## src/rtl/tpc_arbiter_if.sv

```systemverilog
// tpc_arbiter_if
//   Bundles the PIO register-write port, the four requester streams and the
//   hififo tpc0 write port of tpc_arbiter. The signal names match the original
//   flat port names, so existing instances only need to hook up the bundle.
//   The master modport is the arbiter's view. The slave modport is the view of
//   the surrounding logic (PIO host, requesters and hififo).
//
//   pio_write_valid / pio_write_data / pio_address : PIO register write
//   req_data[64i+63:64i] / req_valid[i] / req_ready[i] : requester i
//   tpc_data / tpc_write / tpc_ready                : hififo tpc0 port
//   grant_id / busy                                 : arbiter status
interface tpc_arbiter_if;
  logic         pio_write_valid;
  logic [63:0]  pio_write_data;
  logic [12:0]  pio_address;
  logic [255:0] req_data;
  logic [3:0]   req_valid;
  logic [3:0]   req_ready;
  logic [63:0]  tpc_data;
  logic         tpc_write;
  logic         tpc_ready;
  logic [1:0]   grant_id;
  logic         busy;

  modport master (
    input  pio_write_valid, pio_write_data, pio_address,
    input  req_data, req_valid, tpc_ready,
    output req_ready, tpc_data, tpc_write, grant_id, busy
  );

  modport slave (
    output pio_write_valid, pio_write_data, pio_address,
    output req_data, req_valid, tpc_ready,
    input  req_ready, tpc_data, tpc_write, grant_id, busy
  );
endinterface

```

## src/rtl/tpc_arbiter.sv

```systemverilog
// tpc_arbiter
//   Round-robin burst arbiter that merges four 64-bit requester streams into
//   the single hififo tpc0 write port. A granted requester owns the port for up
//   to blen words (0 = 256). The burst ends early when the requester runs dry or
//   is disabled. Each new grant costs one dead cycle in IDLE.
//
//   clock : single clock (fifo_clock domain)
//   reset : synchronous, active-high
//   bus   : tpc_arbiter_if.master (PIO regs, requesters, tpc port, status)
//
//   PIO registers: PIO_BASE   -> enable mask en[3:0]   (reset 4'hF)
//                  PIO_BASE+1 -> burst length blen[7:0] (reset 16)
module tpc_arbiter #(
  parameter int unsigned N_REQ    = 4,
  parameter int unsigned PIO_BASE = 16
) (
  input  logic          clock,
  input  logic          reset,
  tpc_arbiter_if.master bus
);

  typedef enum logic {
    IDLE  = 1'b0,
    BURST = 1'b1
  } state_t;

  state_t      state_q, state_d;
  logic [3:0]  en_q, en_d;
  logic [7:0]  blen_q, blen_d;
  logic [8:0]  cnt_q, cnt_d;
  logic [1:0]  grant_q, grant_d;
  logic        tpc_write_q;
  logic [63:0] tpc_data_q;

  logic [8:0]  blen_eff;
  logic [3:0]  elig;
  logic        found;
  logic [1:0]  pick;
  logic [1:0]  idx;
  logic        active;
  logic        xfer;
  logic [3:0]  req_ready_c;

  // Only the low bits of the PIO data are architected.
  logic unused_pio_bits;
  assign unused_pio_bits = ^bus.pio_write_data[63:8];

  always_comb begin
    blen_eff = (blen_q == 8'd0) ? 9'd256 : {1'b0, blen_q};
    elig     = en_q & bus.req_valid;

    // Round-robin search starting one past the last grant.
    found = 1'b0;
    pick  = grant_q;
    idx   = grant_q;
    for (int unsigned k = 1; k <= N_REQ; k++) begin
      idx = grant_q + 2'(k);
      if (!found && elig[idx]) begin
        found = 1'b1;
        pick  = idx;
      end
    end

    // The granted requester may only be offered a slot while it is still
    // enabled and below the current burst length. A cleared enable or a shrunk
    // blen therefore stops transfers at once, and the FSM leaves on the next
    // edge.
    active = (state_q == BURST) && en_q[grant_q] && (cnt_q < blen_eff);

    req_ready_c = '0;
    if (active) begin
      req_ready_c[grant_q] = bus.tpc_ready;
    end
    xfer = active && bus.tpc_ready && bus.req_valid[grant_q];
  end

  always_comb begin
    state_d = state_q;
    grant_d = grant_q;
    cnt_d   = cnt_q;
    en_d    = en_q;
    blen_d  = blen_q;

    unique case (state_q)
      IDLE: begin
        if (found) begin
          grant_d = pick;
          cnt_d   = '0;
          state_d = BURST;
        end
      end
      BURST: begin
        if (!active) begin
          state_d = IDLE;
        end else if (bus.tpc_ready) begin
          if (!bus.req_valid[grant_q]) begin
            state_d = IDLE;
          end else begin
            cnt_d = cnt_q + 9'd1;
            if ((cnt_q + 9'd1) >= blen_eff) begin
              state_d = IDLE;
            end
          end
        end
      end
      default: state_d = IDLE;
    endcase

    if (bus.pio_write_valid) begin
      if (bus.pio_address == 13'(PIO_BASE)) begin
        en_d = bus.pio_write_data[3:0];
      end
      if (bus.pio_address == 13'(PIO_BASE + 1)) begin
        blen_d = bus.pio_write_data[7:0];
      end
    end
  end

  always_ff @(posedge clock) begin
    if (reset) begin
      state_q     <= IDLE;
      en_q        <= 4'hF;
      blen_q      <= 8'd16;
      cnt_q       <= '0;
      grant_q     <= 2'd3;
      tpc_write_q <= 1'b0;
      tpc_data_q  <= '0;
    end else begin
      state_q     <= state_d;
      en_q        <= en_d;
      blen_q      <= blen_d;
      cnt_q       <= cnt_d;
      grant_q     <= grant_d;
      tpc_write_q <= xfer;
      if (xfer) begin
        tpc_data_q <= bus.req_data[{grant_q, 6'd0} +: 64];
      end
    end
  end

  assign bus.req_ready = req_ready_c;
  assign bus.tpc_write = tpc_write_q;
  assign bus.tpc_data  = tpc_data_q;
  assign bus.grant_id  = grant_q;
  assign bus.busy      = (state_q == BURST);

endmodule

```

## src/flat_wrapper.sv

```systemverilog
// flat-port wrapper written by rule: the top's interface ports become plain ports
module tpc_arbiter_flat 
#(
  parameter int unsigned N_REQ    = 4,
  parameter int unsigned PIO_BASE = 16
)
  (clock, reset, bus_pio_write_valid, bus_pio_write_data, bus_pio_address, bus_req_data, bus_req_valid, bus_tpc_ready, bus_req_ready, bus_tpc_data, bus_tpc_write, bus_grant_id, bus_busy);
  tpc_arbiter_if bus_i ();
  input  logic clock;
  input  logic reset;
  input wire logic [$bits(bus_i.pio_write_valid)-1:0] bus_pio_write_valid;
  input wire logic [$bits(bus_i.pio_write_data)-1:0] bus_pio_write_data;
  input wire logic [$bits(bus_i.pio_address)-1:0] bus_pio_address;
  input wire logic [$bits(bus_i.req_data)-1:0] bus_req_data;
  input wire logic [$bits(bus_i.req_valid)-1:0] bus_req_valid;
  input wire logic [$bits(bus_i.tpc_ready)-1:0] bus_tpc_ready;
  output wire logic [$bits(bus_i.req_ready)-1:0] bus_req_ready;
  output wire logic [$bits(bus_i.tpc_data)-1:0] bus_tpc_data;
  output wire logic [$bits(bus_i.tpc_write)-1:0] bus_tpc_write;
  output wire logic [$bits(bus_i.grant_id)-1:0] bus_grant_id;
  output wire logic [$bits(bus_i.busy)-1:0] bus_busy;
  assign bus_i.pio_write_valid = bus_pio_write_valid;
  assign bus_i.pio_write_data = bus_pio_write_data;
  assign bus_i.pio_address = bus_pio_address;
  assign bus_i.req_data = bus_req_data;
  assign bus_i.req_valid = bus_req_valid;
  assign bus_i.tpc_ready = bus_tpc_ready;
  assign bus_req_ready = bus_i.req_ready;
  assign bus_tpc_data = bus_i.tpc_data;
  assign bus_tpc_write = bus_i.tpc_write;
  assign bus_grant_id = bus_i.grant_id;
  assign bus_busy = bus_i.busy;
  tpc_arbiter #(.N_REQ(N_REQ), .PIO_BASE(PIO_BASE)) u_core (.clock(clock), .reset(reset), .bus(bus_i));
endmodule
```

## config.mk

```make
export PLATFORM = asap7
export DESIGN_NAME = tpc_arbiter_flat
export DESIGN_NICKNAME = d
export VERILOG_FILES = /design/src/rtl/tpc_arbiter_if.sv /design/src/rtl/tpc_arbiter.sv /design/src/flat_wrapper.sv
export SDC_FILE = /design/constraint.sdc
export NUM_CORES = 1
export LEC_CHECK = 0
export ABC_CLOCK_PERIOD_IN_PS = 243
export BUFFER_PORTS_ARGS = -buffer_cell BUFx4_ASAP7_75t_R
export CAP_MARGIN = 5
export CORE_ASPECT_RATIO = 0.75
export CORE_MARGIN = 1
export CORE_UTILIZATION = 35
export CORNER = BC
export DETAILED_ROUTE_END_ITERATION = 8
export PLACE_DENSITY = 0.62
export SYNTH_ARGS = -nofsm -noshare
export SYNTH_HDL_FRONTEND = slang
export SYNTH_SLANG_ARGS = --single-unit
```

## constraint.sdc

```tcl
# times in ps, capacitances in fF
create_clock -name clock -period 243 [get_ports clock]
set_input_delay 12.15 -clock clock [delete_from_list [all_inputs] [get_ports clock]]
set_output_delay 12.15 -clock clock [all_outputs]
set_load 3 [all_outputs]
```

## asap7_excerpts/config.mk

```make
# From asap7/config.mk (excerpt)
# A value set with ?= is a default, which the design's own settings replace.
export DONT_USE_CELLS          = *x1p*_ASAP7* *xp*_ASAP7*
export DONT_USE_CELLS          += SDF* ICG*
export PLACE_DENSITY ?= 0.60
export MIN_ROUTING_LAYER       ?= M2
export MIN_CLK_ROUTING_LAYER   ?= M4
export MAX_ROUTING_LAYER       ?= M7
```

## asap7_excerpts/tech.lef

```lef
# From asap7/lef/asap7_tech_1x_201209.lef (excerpt)
LAYER M2
  TYPE ROUTING ;
  DIRECTION HORIZONTAL ;
  WIDTH 0.018 ;
  PITCH 0.045 0.036 ;
END M2
LAYER M3
  TYPE ROUTING ;
  DIRECTION VERTICAL ;
  PITCH 0.036 ;
  WIDTH 0.018 ;
END M3
LAYER M4
  TYPE ROUTING ;
  DIRECTION HORIZONTAL ;
  PITCH 0.048 ;
  WIDTH 0.024 ;
END M4
LAYER M5
  TYPE ROUTING ;
  DIRECTION VERTICAL ;
  PITCH 0.048 ;
  WIDTH 0.024 ;
END M5
LAYER M6
  TYPE ROUTING ;
  DIRECTION HORIZONTAL ;
  PITCH 0.064 ;
  WIDTH 0.032 ;
END M6
LAYER M7
  TYPE ROUTING ;
  DIRECTION VERTICAL ;
  PITCH 0.064 ;
  WIDTH 0.032 ;
  TYPE ROUTING ;
  DIRECTION VERTICAL ;
END M7
# From asap7/lef/asap7sc7p5t_28_R_1x_220121a.lef (excerpt)
SITE asap7sc7p5t
  CLASS CORE ;
  SIZE 0.054 BY 0.270 ;
END asap7sc7p5t
```

## asap7_excerpts/setRC.tcl

```tcl
# From asap7/setRC.tcl (excerpt)
# Resistance in kohm and capacitance in fF, per um of wire. Final timing uses extracted values instead.
set_layer_rc -layer M2 -resistance 4.62311E-02 -capacitance 1.84542E-01
set_layer_rc -layer M3 -resistance 3.63251E-02 -capacitance 1.53955E-01
set_layer_rc -layer M4 -resistance 2.03083E-02 -capacitance 1.89434E-01
set_layer_rc -layer M5 -resistance 1.93005E-02 -capacitance 1.71593E-01
set_layer_rc -layer M6 -resistance 1.18619E-02 -capacitance 1.76146E-01
set_layer_rc -layer M7 -resistance 1.25311E-02 -capacitance 1.47030E-01
set_wire_rc -signal -resistance 3.23151E-02 -capacitance 1.73323E-01
set_wire_rc -clock -resistance 5.13971E-02 -capacitance 1.44549E-01
```

## asap7_excerpts/cells.lib

```liberty
/* Excerpt of the cell library that the flow read, with its values unchanged. Cells: for some kinds
   of gate, the type with the most total area after synthesis (run 1). Some cells of the worst setup
   path after layout (run 1) are included. Delay tables are given for some arcs of that path, cut to
   the rows and columns near its slews and loads. Of an arc's conditions, only those that set its
   delay on the path are kept. Units and nominal conditions, the same in each file, are given once.
   Everything else is left out. */
/* asap7/lib/NLDM/asap7sc7p5t_INVBUF_RVT_FF_nldm_220122.lib.gz */
library (asap7sc7p5t_INVBUF_RVT_FF_nldm_211120) {
  delay_model : table_lookup;
  capacitive_load_unit (1,ff);
  leakage_power_unit : "1pW";
  time_unit : "1ps";
  voltage_unit : "1V";
  nom_temperature : 0;
  nom_voltage : 0.77;
  operating_conditions (PVT_0P77V_0C) {
    process : 1;
    temperature : 0;
    voltage : 0.77;
  }
  cell (INVx1_ASAP7_75t_R) {
    area : 0.04374;
    leakage_power () {
      value : 32.6162;
    }
    pin (Y) {
      direction : output;
      function : "!A";
    }
    pin (A) {
      direction : input;
      capacitance : 0.683716;
    }
  }
}
/* asap7/lib/NLDM/asap7sc7p5t_OA_RVT_FF_nldm_211120.lib.gz */
library (asap7sc7p5t_OA_RVT_FF_nldm_211120) {
  lu_table_template (delay_template_7x7_x1) {
    variable_1 : input_net_transition;
    variable_2 : total_output_net_capacitance;
  }
  cell (OA211x2_ASAP7_75t_R) {
    area : 0.11664;
    leakage_power () {
      value : 109.87;
    }
    pin (Y) {
      direction : output;
      function : "(A1 * B * C) + (A2 * B * C)";
    }
    pin (A1) {
      direction : input;
      capacitance : 0.541166;
    }
    pin (A2) {
      direction : input;
      capacitance : 0.570419;
    }
    pin (B) {
      direction : input;
      capacitance : 0.437017;
    }
    pin (C) {
      direction : input;
      capacitance : 0.447261;
    }
  }
  cell (OA222x2_ASAP7_75t_R) {
    area : 0.17496;
    pin (Y) {
      direction : output;
      function : "(A1 * B1 * C1) + (A1 * B1 * C2) + (A1 * B2 * C1) + (A1 * B2 * C2) + (A2 * B1 * C1) + (A2 * B1 * C2) + (A2 * B2 * C1) + (A2 * B2 * C2)";
      timing () {
        related_pin : "C2";
        timing_sense : positive_unate;
        timing_type : combinational;
        when : "(A1 * A2 * B1 * B2 * !C1)";
        cell_fall (delay_template_7x7_x1) {
          index_1 ("5, 10, 20");
          index_2 ("1.44, 2.88, 5.76");
          values ( \
            "23.0028, 25.7002, 30.0745", \
            "24.1468, 26.8424, 31.222", \
            "26.5733, 29.2877, 33.5836" \
          );
        }
      }
    }
    pin (A1) {
      direction : input;
      capacitance : 0.652848;
    }
    pin (A2) {
      direction : input;
      capacitance : 0.609361;
    }
    pin (B1) {
      direction : input;
      capacitance : 0.608128;
    }
    pin (B2) {
      direction : input;
      capacitance : 0.56258;
    }
    pin (C1) {
      direction : input;
      capacitance : 0.611638;
    }
    pin (C2) {
      direction : input;
      capacitance : 0.578249;
    }
  }
}
/* asap7/lib/NLDM/asap7sc7p5t_SIMPLE_RVT_FF_nldm_211120.lib.gz */
library (asap7sc7p5t_SIMPLE_RVT_FF_nldm_250407) {
  lu_table_template (delay_template_7x7) {
    variable_1 : input_net_transition;
    variable_2 : total_output_net_capacitance;
  }
  cell (AND2x2_ASAP7_75t_R) {
    area : 0.08748;
    pin (Y) {
      direction : output;
      function : "(A * B)";
      timing () {
        related_pin : "A";
        timing_sense : positive_unate;
        timing_type : combinational;
        cell_rise (delay_template_7x7) {
          index_1 ("20, 40");
          index_2 ("2.88, 5.76");
          values ( \
            "19.9057, 24.2429", \
            "22.4671, 26.8813" \
          );
        }
      }
    }
    pin (A) {
      direction : input;
      capacitance : 0.565527;
    }
    pin (B) {
      direction : input;
      capacitance : 0.577011;
    }
  }
  cell (NAND2x1_ASAP7_75t_R) {
    area : 0.08748;
    cell_leakage_power : 73.0228;
    leakage_power () {
      value : 73.0228;
    }
    pin (Y) {
      direction : output;
      function : "(!A) + (!B)";
    }
    pin (A) {
      direction : input;
      capacitance : 1.07898;
    }
    pin (B) {
      direction : input;
      capacitance : 1.08055;
    }
  }
  cell (XNOR2x2_ASAP7_75t_R) {
    area : 0.16038;
    pin (Y) {
      direction : output;
      function : "(A * B) + (!A * !B)";
      timing () {
        related_pin : "B";
        timing_sense : negative_unate;
        timing_type : combinational;
        when : "!A";
        cell_fall (delay_template_7x7) {
          index_1 ("20, 40, 80");
          index_2 ("1.44, 2.88");
          values ( \
            "27.6704, 30.2613", \
            "30.3133, 32.8804", \
            "34.0129, 36.5606" \
          );
        }
      }
    }
    pin (A) {
      direction : input;
      capacitance : 1.08224;
    }
    pin (B) {
      direction : input;
      capacitance : 1.01434;
    }
  }
}
/* asap7/lib/NLDM/asap7sc7p5t_SEQ_RVT_FF_nldm_220123.lib */
library (asap7sc7p5t_SEQ_RVT_FF_nldm_220123) {
  lu_table_template (delay_template_7x7) {
    variable_1 : input_net_transition;
    variable_2 : total_output_net_capacitance;
  }
  cell (DFFHQNx1_ASAP7_75t_R) {
    area : 0.2916;
    leakage_power () {
      value : 150.698;
    }
    pin (QN) {
      direction : output;
      function : "IQN";
      timing () {
        related_pin : "CLK";
        timing_sense : non_unate;
        timing_type : rising_edge;
        cell_rise (delay_template_7x7) {
          index_1 ("20, 40, 80");
          index_2 ("2.88, 5.76");
          values ( \
            "46.6707, 55.7888", \
            "50.3807, 59.4977", \
            "55.2055, 64.3239" \
          );
        }
      }
    }
    pin (CLK) {
      direction : input;
      capacitance : 0.52201;
    }
    pin (D) {
      direction : input;
      capacitance : 0.62135;
    }
    ff (IQN,IQNN) {
      clocked_on : "CLK";
      next_state : "!D";
    }
  }
}
```

# Yosys cells after proc, flatten, opt, wreduce, memory -nomap -nowiden
# Cells that the tools add are included.
[classes]
n_lt_le_gt_ge = 7
add_sub_neg = 4
bitwise = 4
eq_ne = 6
shifts = 1
mux = 34
reduce_logical = 17
[ops]
columns = ["op", "count"]
rows = [
  ["$shiftx A256 B9 Y64", 1],
  ["$mux W9", 5],
  ["$eq A13 B5 Y1 const B", 2],
  ["$pmux W9 S2", 1],
  ["$mux W1", 16],
  ["$bmux W1 S2", 6],
  ["$lt A2 B3 Y1 const B", 4],
  ["$add A9 B1 Y9 const B", 1],
  ["$ge A9 B9 Y1", 1],
  ["$lt A9 B9 Y1", 1],
  ["$and A4 B4 Y4", 2],
  ["$logic_and A1 B1 Y1", 8],
  ["$logic_not A8 Y1", 1],
  ["$reduce_and A4 Y1", 2],
  ["$mux W2", 3],
  ["$ne A2 B2 Y1 const B", 3],
  ["$add A2 B2 Y2 const B", 2],
  ["$mux W4", 1],
  ["$reduce_and A2 Y1", 2],
  ["$logic_not A1 Y1", 3],
  ["$reduce_bool A3 Y1", 1],
  ["$add A2 B1 Y2 const B", 1],
  ["$demux W1 S2", 1],
  ["$ge A2 B1 Y1 const B", 1],
  ["3 further kinds", 4],
]
[word_totals]
wordCells = 80
register_bits = 89

# Logic depth before layout (Yosys ltp)
# Gate-level depths: netlist (run 1).
[logic_depth]
ltp_word = 15
depth_mapped = 11
ltp_nobuf = 7

# Least setup slack after synthesis (run 1)
# OpenSTA, ideal clock, no wires.
[synth_path]
kind = "flip-flop to flip-flop"
start = "register u_core.grant_q[1], in the netlist u_core.bus.grant_id[1]"
end = "register u_core.tpc_data_q[10], in the netlist u_core.bus.tpc_data[10]"
synth_period_minus_slack_ps = 234.1
t_required_ps = 232.9
arrival_ps = 224.0
path_slack_ps = 8.9
path_stages_with_launch = 11
n_path_buf = 3
path_cell_list = "DFFHQNx1 -> BUFx6f -> INVx5 -> OA211x2 -> OR3x1 -> OR3x1 -> AOI21x1 -> BUFx6f -> BUFx12f -> OAI21x1 -> OA211x2"
[synth_via]
elab_chain_len = 6
elab_cells_between_ends = 9
[synth_lines]
columns = ["element", "line", "source"]
rows = [
  ["start: declaration", "tpc_arbiter.sv:31", "logic [1:0] grant_q, grant_d;"],
  ["start signal: assignment", "tpc_arbiter.sv:133", "grant_q <= grant_d;"],
  ["parallel branches: the longest is 6 deep, another holds $shiftx A256 B9 Y64", "--", ""],
  ["end signal: assignment", "tpc_arbiter.sv:136", "tpc_data_q <= bus.req_data[{grant_q, 6'd0} +: 64];"],
  ["end: declaration", "tpc_arbiter.sv:33", "logic [63:0] tpc_data_q;"],
]
# Several ways; the timed one is not identified. The select of a mux whose other input is x is not followed.
# A chain may end at the register's enable or synchronous reset.

# Final worst setup path (run 1)
[layout_path]
start = "register u_core.blen_q[5]"
end = "output port bus_req_ready[2]"
[layout_via]
elab_chain_len = 5
[layout_lines]
columns = ["element", "line", "source"]
rows = [
  ["start: declaration", "tpc_arbiter.sv:29", "logic [7:0] blen_q, blen_d;"],
  ["start signal: assignment", "tpc_arbiter.sv:131", "blen_q <= blen_d;"],
  ["$logic_not A8 Y1", "tpc_arbiter.sv:49", "blen_eff = (blen_q == 8'd0) ? 9'd256 : {1'b0, blen_q};"],
  ["$mux W9 (*)", "tpc_arbiter.sv:49", ""],
  ["$lt A9 B9 Y1 (*)", "tpc_arbiter.sv:68", "active = (state_q == BURST) && en_q[grant_q] && (cnt_q < blen_eff);"],
  ["$logic_and A1 B1 Y1 (*)", "tpc_arbiter.sv:68", ""],
  ["$mux W4 (*)", "tpc_arbiter.sv:71", "if (active) begin"],
  ["end: declaration", "flat_wrapper.sv:17", "output wire logic [$bits(bus_i.req_ready)-1:0] bus_req_ready;"],
]
# Every way passes the cells marked *; elsewhere a longest branch is shown, timed or not.

# Use of the excerpt's cells after synthesis (run 1)
[synth_cell_usage]
columns = ["cell_type", "count", "area_um2"]
rows = [
  ["DFFHQNx1", 89, 25.952],
  ["OA211x2", 210, 24.494],
  ["NAND2x1", 149, 13.035],
  ["INVx1", 226, 9.885],
  ["XNOR2x2", 6, 0.962],
  ["AND2x2", 5, 0.437],
  ["OA222x2", 2, 0.350],
  ["other types (27)", 272, 28.373],
  ["all cells", 959, 103.489],
]

# Cell delays on the worst setup path of the routed design (run 1)
# Loads are pin plus wire capacitance. Wire resistance can move a delay away from a plain table lookup.
[layout_launch]
kind = "flip-flop to output port"
launch_clk_at_ps = 49.5
[layout_arcs]
columns = ["cell_type", "pins", "edges", "wire_delay_in_ps", "input_transition_ps", "fanout", "load_cap_fF", "cell_delay_ps", "out_arrival_ps"]
rows = [
  ["DFFHQNx1", "CLK to QN", "rise to rise", 0.0, 20.8, 4, 3.65, 49.1, 98.6],
  ["XNOR2x2", "B to Y", "rise to fall", 0.3, 31.0, 1, 0.51, 27.4, 126.3],
  ["OA211x2", "C to Y", "fall to fall", 0.0, 6.4, 1, 0.99, 26.6, 153.0],
  ["OA222x2", "C2 to Y", "fall to fall", 0.1, 9.9, 2, 1.64, 24.4, 177.6],
  ["BUFx3", "A to Y", "fall to fall", 0.2, 10.4, 1, 1.02, 13.4, 191.2],
  ["AOI211x1", "A2 to Y", "fall to rise", 0.0, 5.1, 2, 1.54, 12.6, 203.8],
  ["AND2x2", "A to Y", "rise to rise", 0.2, 21.1, 4, 3.04, 20.2, 224.2],
  ["AND3x1", "C to Y", "rise to rise", 0.2, 13.4, 1, 1.22, 20.0, 244.3],
  ["BUFx4f", "A to Y", "rise to rise", 0.1, 13.7, 1, 3.13, 14.9, 259.4],
]
[layout_path_end]
arrival_ps = 259.7
t_required_ps = 230.9
path_slack_ps = -28.8

==> impl_metrics.json, run 1 <==
{
  "status": "complete, but fails checks",
  "violations": "setup timing",
  "overflow": 0,
  "endpoint_kind": "output pin",
  "required_ps": 231,
  "placed_area_um2": 141,
  "dieArea_um2": 369,
  "synth_comb_area_leader": "compound AO/OA/AOI/OAI gates",
  "m2_length_um": 1310,
  "drive_gt1_frac": 0.533,
  "drv_cap": 0,
  "cts-root-buf": "BUFx4",
  "design_area_um2": 149,
  "use_m3": 0.158,
  "rsz0062_at_grt": "true",
  "initial_utilization": 0.358,
  "routed-wl-m4_um": 457,
  "clk_pin_slew_ps": 21,
  "clk_path_buf_depth": 2,
  "ys_top_cells_by_count": "INVx1 (226), OA211x2 (210), NAND2x1 (149), DFFHQNx1 (89), OAI21x1 (76)",
  "first_global_vias": 8827,
  "slew_headroom": 0.541,
  "cp_max_fo": 4,
  "period_share": 1.12,
  "synth-xor-area-share": 0.00930,
  "yosys_warnings": 1,
  "ys_types": 34,
  "synth_fa_ha_area_frac": 0.00127,
  "crit_buf_inv": 2,
  "wl_m3_um": 1240,
  "start_kind": "flip-flop",
  "synth_compound_area_frac": 0.373,
  "yosysMostFrequentCell": "INVx1",
  "vias": 9933,
  "finClkSkew_ps": 3.78,
  "syn_nets": 1300,
  "die_h_um": 16.9,
  "grt_pass1_wl_um": 4690,
  "grtUsageTotal": 0.0996,
  "detail_route.wl_per_cell_um": 2.21,
  "syn_area_per_cell_um2": 0.108,
  "drc": 0,
  "ys_ff_latch": 89,
  "fin_cells": 1451,
  "slew_viol_final": 0,
  "ys.flop_type": "DFFHQNx1",
  "cpPeakStageDelay_ps": 49,
  "rows": 54,
  "drtIter0Drc": 317,
  "max_freq_ghz": 3.68,
  "cts.sinks": 89,
  "synth_top_area_frac": 0.251,
  "ant_nets": 0,
  "insertedDiodeCount": 0,
  "power_density_nw_per_um2": 21000,
  "placed_cells": 1394,
  "numCtsBuffers": 9,
  "port_buffers": 356,
  "syn2layout_area_growth_pct": 43.5,
  "synth-async-reset-ratio": 0,
  "cp.arrival_ps": 260,
  "hold_viol_final": 0,
  "cts_tree": "done",
  "ir_drop_uv": 9770,
  "worst_slew_pin_slew_ps": 147,
  "layout_setup_ws_ps": -28.8,
  "clock_latency_ps": 50,
  "use_m2": 0.240,
  "grt_max_degree": 79,
  "path_cells": "XNOR2x2 -> OA211x2 -> OA222x2 -> BUFx3 -> AOI211x1 -> AND2x2 -> AND3x1 -> BUFx4f",
  "ios": 413,
  "yosys-top-cells-area": "DFFHQNx1 (25%), OA211x2 (24%), NAND2x1 (13%), INVx1 (9.6%), OAI21x1 (8.6%)",
  "synth_area_um2": 103,
  "wirelength_um": 3210,
  "yosysSeqAreaShare": 0.251,
  "setup_viol": 65,
  "synthCells": 959,
  "grt.busiest_layer": "M2",
  "p_leak_nw": 107,
  "holdCritPathClass": "in2reg",
  "critical-path-top-delay-family": "compound AO/OA/AOI/OAI gates",
  "vias_per_cell": 6.85,
  "first_pass_iters": 4,
  "core_area_um2": 289,
  "yosysTopAreaCell": "DFFHQNx1",
  "routabilityCongestion": 0.569,
  "m4_usage": 0.0577,
  "r2r_setup_slack_ps": -17,
  "fin_crit_ps": 272,
  "die_x_um": 21.9,
  "synthSimpleGateAreaFrac": 0.196,
  "worstSetupPathType": "reg2out",
  "power.total_mw": 3.12,
  "hpwl_um": 2420,
  "slowest_stage": "DFFHQNx1",
  "htreeDepth": 3,
  "nNetsFinal": 1679
}
cells in the final DEF (no fill, tap or decap), types with 12 or more instances in the layout:
cell,instances
OA211x2,210
BUFx3,47
OR3x1,19
AO21x1,12
NAND2x1,148
BUFx2,20
INVx1,223
BUFx6f,13
BUFx4,363
OAI21x1,76
OR4x1,15
DFFHQNx1,87
state kept, by name (all words and copies together), names as in the netlist:
register	flops
u_core.bus.grant_id	2
u_core.bus.tpc_data	64
u_core.cnt_q	9
u_core.en_q	4
u_core.bus.tpc_write	1
u_core.bus.busy	1
u_core.blen_q	8
metal layers:
metal  vias to the layer above  part of all wire
M1                        3974                 -
M2                        5037              0.41
M3                         719              0.39
M4                         203              0.14
M5                           0             0.064
M6                           0                 0
M7                           -                 0
repair_timing:
item                                   in CTS  in global routing
gates resized for setup                     9                 38
gates cloned                                0                 11
setup endpoints to repair                   5                 67
pin swaps                                   4                  8
endpoints found under the hold margin      14                  0
hold buffers                               16                  0
setup buffers                               7                  8
through the flow:
step | hold WS (ps) | TNS (ps) | util | setup WS [ps]
6_report | 6.24 | -528 | 0.514 | -28.8
5_1_grt | 3.25 | -886 | 0.514 | -38.9
4_1_cts | 3.73 | -124 | 0.502 | -31.4
3_5_place_dp | 40.3 | -52.9 | 0.488 | -3.54
3_3_place_gp | 40.2 | -59.2 | 0.488 | -4.07
2_1_floorplan | 23.2 | 0 | - | 8.89
logic make-up after synthesis:
kind of cell / after synthesis
adder cells (fa/ha/maj): 1
flip-flops: 89
AO/OA/AOI/OAI: 329
buffers and inverters: 310
XOR/XNOR: 6
AND/OR/NAND/NOR: 224
power breakdown:
group / internal (mW) / total [mW] / leakage, nW / switching, mW
combinational: 1.03 / 1.99 / 91.3 / 0.968
sequential: 0.690 / 0.726 / 14.5 / 0.0357
clock: 0.206 / 0.404 / 1.67 / 0.198
worst min-delay path, delay by kind of cell:
kind                   cells  cell delay [ps]
AND/OR/NAND/NOR            2               28
buffers and inverters      1               15
AO/OA/AOI/OAI              1               14
final cells by class:
class | count | area (um^2)
fill | 1603 | 140
multi-input combinational | 560 | 60.0
tap | 108 | 3.15
clock buffer | 16 | 2.04
sequential | 89 | 26.0
timing repair buffer | 451 | 47.3
inverter | 227 | 10.0
worst paths after layout:
check,from,to,depth (start not counted)
min,bus_pio_address[0],u_core.en_q[2]$_SDFFE_PP1P_,4
max,u_core.blen_q[5]$_SDFFE_PP0P_,bus_req_ready[2],8
max reg2reg,u_core.blen_q[5]$_SDFFE_PP0P_,u_core.bus.tpc_data[12]$_SDFFE_PP0P_,11
min reg2reg,u_core.en_q[3]$_SDFFE_PP1P_,u_core.en_q[3]$_SDFFE_PP1P_,2
Note: power is estimated with default switching activity, not from simulation.
==> run 2: changes to the inputs <==
--- a/config.mk
+++ b/config.mk
@@ -13,7 +13,8 @@
 export CORE_UTILIZATION = 35
 export CORNER = BC
 export DETAILED_ROUTE_END_ITERATION = 8
-export PLACE_DENSITY = 0.62
+export PLACE_DENSITY = 0.66
+export SLEW_MARGIN = 40
 export SYNTH_ARGS = -nofsm -noshare
 export SYNTH_HDL_FRONTEND = slang
 export SYNTH_SLANG_ARGS = --single-unit
==> run 2 against run 1 <==
Net effect:
- the flow still finishes with violations (setup timing)
- critical path depth shrank 1
- die area is the same
- sequential power shrank 1%
- sequential cell count is the same
- clock power shrank 8.2%
- maximum frequency grew 2.1%
- non-clock buffer count grew 8
- clock skew is essentially flat
- utilization grew 0.32 points
- critical endpoint is now u_core.bus.tpc_data[44]$_SDFFE_PP0P_
==> impl_metrics.json, run 2 (synthesis gave the netlist of run 1 again) <==
{
  "die_x_um": 21.9,
  "status": "complete, but fails checks",
  "first_pass_iters": 4,
  "power_frac_comb": 0.654,
  "clock_latency_ps": 50,
  "first_global_vias": 9071,
  "switchingPower_mw": 1.22,
  "power_density_nw_per_um2": 21100,
  "grt_pass1_wl_um": 4700,
  "fin_crit_ps": 266,
  "numCtsBuffers": 9,
  "port_buffers": 356,
  "ant_nets": 0,
  "htreeDepth": 3,
  "slew_headroom": 0.373,
  "die_h_um": 16.9,
  "rsz0062_at_grt": "true",
  "cp.arrival_ps": 315,
  "insertedDiodeCount": 0,
  "whs_ps": 5.14,
  "syn2layout_area_growth_pct": 44.4,
  "nNetsFinal": 1687,
  "drv_cap": 0,
  "fin_setup_tns_ps": -1095,
  "initial_utilization": 0.358,
  "p_leak_nw": 108,
  "slew_viol_final": 0,
  "layout_commonest_cell": "BUFx4",
  "ios": 413,
  "worstSetupPathType": "reg2reg",
  "setup_viol": 73,
  "finClkSkew_ps": 3.80,
  "sequentialPowerShare": 0.228,
  "dieArea_um2": 369,
  "drtIter0Drc": 213,
  "design_area_um2": 149,
  "detail_route.wl_per_cell_um": 2.22,
  "endpoint_kind": "flip-flop",
  "critical-path-top-delay-family": "buffers and inverters",
  "cpPeakStageDelay_ps": 54,
  "vias_per_cell": 6.89,
  "drc": 0,
  "clk_pin_slew_ps": 21,
  "placed_cells": 1389,
  "worst_slew_pin_slew_ps": 201,
  "path_cells": "BUFx6f -> BUFx3 -> BUFx6f -> NAND2x1 -> OA211x2 -> OAI21x1 -> OA211x2",
  "fin_cells": 1459,
  "period_share": 1.10,
  "p_int_mw": 1.93,
  "layout_common_cells": "BUFx4 (361), INVx1 (224), OA211x2 (210)",
  "ir_drop_uv": 7980,
  "routabilityCongestion": 0.583,
  "nFillCells": 1555,
  "hold_viol_final": 0,
  "overflow": 0,
  "placed_area_um2": 140,
  "hpwl_um": 2400,
  "grtUsageTotal": 0.0994,
  "start_kind": "flip-flop",
  "violations": "setup timing",
  "cts_tree": "done",
  "drive_gt1_frac": 0.537,
  "dpl_worst_slack_ps": -4.20,
  "pwr-share-clk": 0.118,
  "layout_setup_ws_ps": -23.3,
  "power.total_mw": 3.15,
  "max_freq_ghz": 3.76,
  "swShare": 0.387,
  "required_ps": 292,
  "holdCritPathClass": "in2reg",
  "slowest_stage": "DFFHQNx3",
  "largest_reg_flops": 64,
  "core_area_um2": 289,
  "clk_path_buf_depth": 2,
  "wirelength_um": 3240,
  "cts-root-buf": "BUFx4",
  "vias": 10100,
  "crit_buf_inv": 3,
  "fin_util": 0.517,
  "cts.sinks": 89,
  "rows": 54,
  "grt_max_degree": 80,
  "cp_max_fo": 79
}
## run 2: cell types whose count changed in the layout (fill, tap and decap cells not counted), sizes merged
cell	change
INV	+3
BUF	+5
## run 2: path summary, 6_finish.rpt
path,startpoint,to,slack [ps],cells after the start
max,u_core.bus.grant_id[0]$_SDFFE_PP1P_,u_core.bus.tpc_data[44]$_SDFFE_PP0P_,-23,7
min,bus_pio_address[0],u_core.en_q[1]$_SDFFE_PP1P_,5,4
max reg2reg,u_core.bus.grant_id[0]$_SDFFE_PP1P_,u_core.bus.tpc_data[44]$_SDFFE_PP0P_,-23,7
min reg2reg,u_core.en_q[3]$_SDFFE_PP1P_,u_core.en_q[3]$_SDFFE_PP1P_,48,2
## run 2: area by class of cell
| type | count | area (um^2) | area share |
|---|---|---|---|
| well taps | 108 | 3.15 | 0.0211 |
| clock inverters | 3 | 0.248 | 0.00166 |
| multi-input cells | 560 | 60.2 | 0.403 |
| repair buffers | 459 | 48.3 | 0.323 |
| inverters | 227 | 10.0 | 0.0670 |
| clock buffers | 13 | 1.57 | 0.0105 |
| flip-flops and latches | 89 | 26.0 | 0.174 |
## run 2: metal layers
layer | routed length (um) | up-vias | part of all wire | track usage
M7 | 0 | - | 0 | 0
M6 | 0 | 0 | 0 | 0
M5 | 208 | 0 | 0.064 | 0.0379
M4 | 493 | 186 | 0.15 | 0.0613
M3 | 1270 | 726 | 0.39 | 0.163
M2 | 1270 | 5151 | 0.39 | 0.231
M1 | - | 3989 | - | -
## run 2: worst min-delay path, stage by stage
cell and delay, ps:
BUFx4 15, OR3x1 19, NAND2x1 7, AO21x1 13
## run 2: timing repair
action	CTS	global route
cloned	0	15
resized for setup	6	56
endpoints found under the setup margin	4	64
hold buffers	17	0
pin swaps	5	16
endpoints found under the hold margin	19	0
setup buffers	11	14
## run 2: power groups by stage
stage / Clock, mW / Sequential, mW / Combinational [mW]
after floorplan: 0 / 0.732 / 1.55
after global placement: 0 / 0.748 / 1.91
after detailed placement: 0 / 0.749 / 1.92
after CTS: 0.379 / 0.725 / 1.93
after global routing: 0.393 / 0.722 / 2.14
final: 0.371 / 0.719 / 2.06
==> run 3: changes to the inputs <==
--- a/config.mk
+++ b/config.mk
@@ -13,6 +13,7 @@
 export CORE_UTILIZATION = 35
 export CORNER = BC
 export DETAILED_ROUTE_END_ITERATION = 8
+export GPL_TIMING_DRIVEN = 0
 export PLACE_DENSITY = 0.66
 export SLEW_MARGIN = 40
 export SYNTH_ARGS = -nofsm -noshare
==> run 3 against run 2 <==
Net effect:
- the flow still finishes with violations (setup timing)
- maximum frequency decreased by 0.66%
- design area increased by 4.2%
- sequential power decreased by 1%
- sequential share of layout area decreased by 0.70 points
- count of clock-buffer cells in the layout increased by 1
- global-route usage increased by 1.8 points
- clock power increased by 30%
- via count increased by 5.0%
- register-to-register slack got worse by 2 ps
- non-clock buffer count increased by 50
- critical path type unchanged
- largest cell class unchanged
==> impl_metrics.json, run 3 (synthesis gave the netlist of run 1 again) <==
{
  "drv_cap": 0,
  "largest_reg_flops": 64,
  "clock_latency_ps": 50,
  "rsz0062_at_grt": "true",
  "sequentialPowerShare": 0.207,
  "setup_viol": 77,
  "swShare": 0.387,
  "rows": 54,
  "endpoint_kind": "flip-flop",
  "power.total_mw": 3.43,
  "hold_viol_final": 0,
  "cts.sinks": 89,
  "slowest_stage": "DFFHQNx1",
  "ios": 413,
  "switchingPower_mw": 1.33,
  "first_global_vias": 9506,
  "start_kind": "flip-flop",
  "routabilityCongestion": 0.581,
  "max_freq_ghz": 3.73,
  "layout_setup_ws_ps": -25.0,
  "drive_gt1_frac": 0.555,
  "htreeDepth": 3,
  "layout_common_cells": "BUFx4 (361), INVx1 (222), OA211x2 (210)",
  "vias": 10600,
  "dpl_worst_slack_ps": -20.5,
  "ir_drop_uv": 6480,
  "ant_nets": 0,
  "initial_utilization": 0.358,
  "drc": 0,
  "drtIter0Drc": 300,
  "required_ps": 291,
  "period_share": 1.10,
  "reg2reg_depth": 12,
  "finClkSkew_ps": 3.87,
  "clk_path_buf_depth": 2,
  "cts_tree": "done",
  "detail_route.wl_per_cell_um": 2.46,
  "numCtsBuffers": 9,
  "die_h_um": 16.9,
  "worstHoldPathCells": 4,
  "grt_pass1_wl_um": 5400,
  "insertedDiodeCount": 0,
  "violations": "setup timing",
  "hp-start": "reset",
  "p_int_mw": 2.10,
  "grtUsageTotal": 0.118,
  "worst_r2r_endpoint": "u_core.bus.tpc_data[8]$_SDFFE_PP0P_",
  "syn2layout_area_growth_pct": 50.5,
  "power_density_nw_per_um2": 22000,
  "cpPeakStageDelay_ps": 41,
  "power_frac_comb": 0.653,
  "first_pass_iters": 4,
  "fin_crit_ps": 268,
  "grt_max_degree": 16,
  "vias_per_cell": 6.99,
  "hpwl_um": 2830,
  "overflow": 0,
  "pwr-share-clk": 0.141,
  "crit_top_cell": "BUFx12f",
  "layout_commonest_cell": "BUFx4",
  "critical-path-top-delay-family": "buffers and inverters",
  "p_leak_nw": 115,
  "die_x_um": 21.9,
  "clk_pin_slew_ps": 22,
  "slew_headroom": 0.849,
  "r2r_setup_slack_ps": -25,
  "crit_buf_inv": 6,
  "cp_max_fo": 10,
  "status": "complete, but fails checks",
  "wirelength_um": 3710,
  "worst_slew_pin_slew_ps": 48.3,
  "worstSetupPathType": "reg2reg",
  "cp.arrival_ps": 316,
  "fin_setup_tns_ps": -1169,
  "dieArea_um2": 369,
  "holdCritPathClass": "in2reg",
  "path_cells": "BUFx6f -> INVx5 -> OA211x2 -> OR3x1 -> OR3x1 -> AOI21x1 -> BUFx3 -> BUFx12f -> BUFx12f -> BUFx12f -> OAI21x1 -> OA211x2",
  "port_buffers": 356,
  "core_area_um2": 289,
  "nNetsFinal": 1737,
  "slew_viol_final": 0,
  "cts-root-buf": "BUFx4",
  "min_to": "u_core.cnt_q[2]$_SDFFE_PP0P_",
  "reg2reg_from": "u_core.bus.grant_id[1]$_SDFFE_PP1P_"
}
-- run 3: timing repair --
item	in CTS	in global routing
hold buffers	17	0
resized for setup	71	28
setup endpoints to repair	73	78
cloned	10	4
setup buffers	30	16
pin swaps	16	12
endpoints found under the hold margin	17	0
-- run 3: cell type report --
cell class | instances | area, um^2
buffer | 81 | 8.37
timing repair buffer | 428 | 45.4
sequential | 89 | 26.0
multi-input combinational | 560 | 60.2
inverter | 227 | 10.1
fill | 1626 | 133
tap | 108 | 3.15
clock buffer | 14 | 2.38
clock inverter | 2 | 0.219
-- run 3: layer usage --
metal	up-vias	share of wire	GRT usage	wire, um
M4	214	0.15	0.0633	560
M1	4089	-	-	-
M5	4	0.066	0.0440	244
M3	858	0.39	0.194	1430
M6	2	0	0	0
M7	-	0.0016	0	6
M2	5383	0.39	0.282	1460
-- run 3: how the worst max path moves through the flow --
stage                     cells after the start                                start                                   end  slack (ps)
final                                        12  u_core.bus.grant_id[1]$_SDFFE_PP1P_   u_core.bus.tpc_data[8]$_SDFFE_PP0P_         -25
after floorplan                              10  u_core.bus.grant_id[1]$_SDFFE_PP1P_  u_core.bus.tpc_data[10]$_SDFFE_PP0P_           9
after global routing                         12  u_core.bus.grant_id[1]$_SDFFE_PP1P_   u_core.bus.tpc_data[7]$_SDFFE_PP0P_         -33
after CTS                                     8        u_core.blen_q[6]$_SDFFE_PP0P_                      bus_req_ready[3]         -24
after global placement                        9  u_core.bus.grant_id[1]$_SDFFE_PP1P_  u_core.bus.tpc_data[18]$_SDFFE_PP0P_         -20
after detailed placement                      9  u_core.bus.grant_id[1]$_SDFFE_PP1P_  u_core.bus.tpc_data[18]$_SDFFE_PP0P_         -20
-- run 3: power groups by stage --
| stage | clock, mW | combinational, mW | sequential, mW |
|---|---|---|---|
| 6_report | 0.482 | 2.24 | 0.709 |
| 3_3_place_gp | 0 | 2.06 | 0.733 |
| 5_1_grt | 0.504 | 2.33 | 0.712 |
| 3_5_place_dp | 0 | 2.07 | 0.734 |
| 2_1_floorplan | 0 | 1.55 | 0.732 |
| 4_1_cts | 0.487 | 2.20 | 0.710 |
-- run 3: through the flow --
step                      instance area, um^2   util  hold WS, ps  std cells
final                                     156  0.539         4.24       1509
after global routing                      156  0.539         1.22       1509
after CTS                                 154  0.532        0.500       1496
after detailed placement                  143  0.495         40.2       1423
after global placement                    143  0.495         40.1       1423
after floorplan                           103      -         23.2        959
-- run 3: tightest hold or removal path, cell delays in order --
cell     delay (ps)
BUFx2            10
BUFx4            19
OR5x1            18
NAND3x1           8
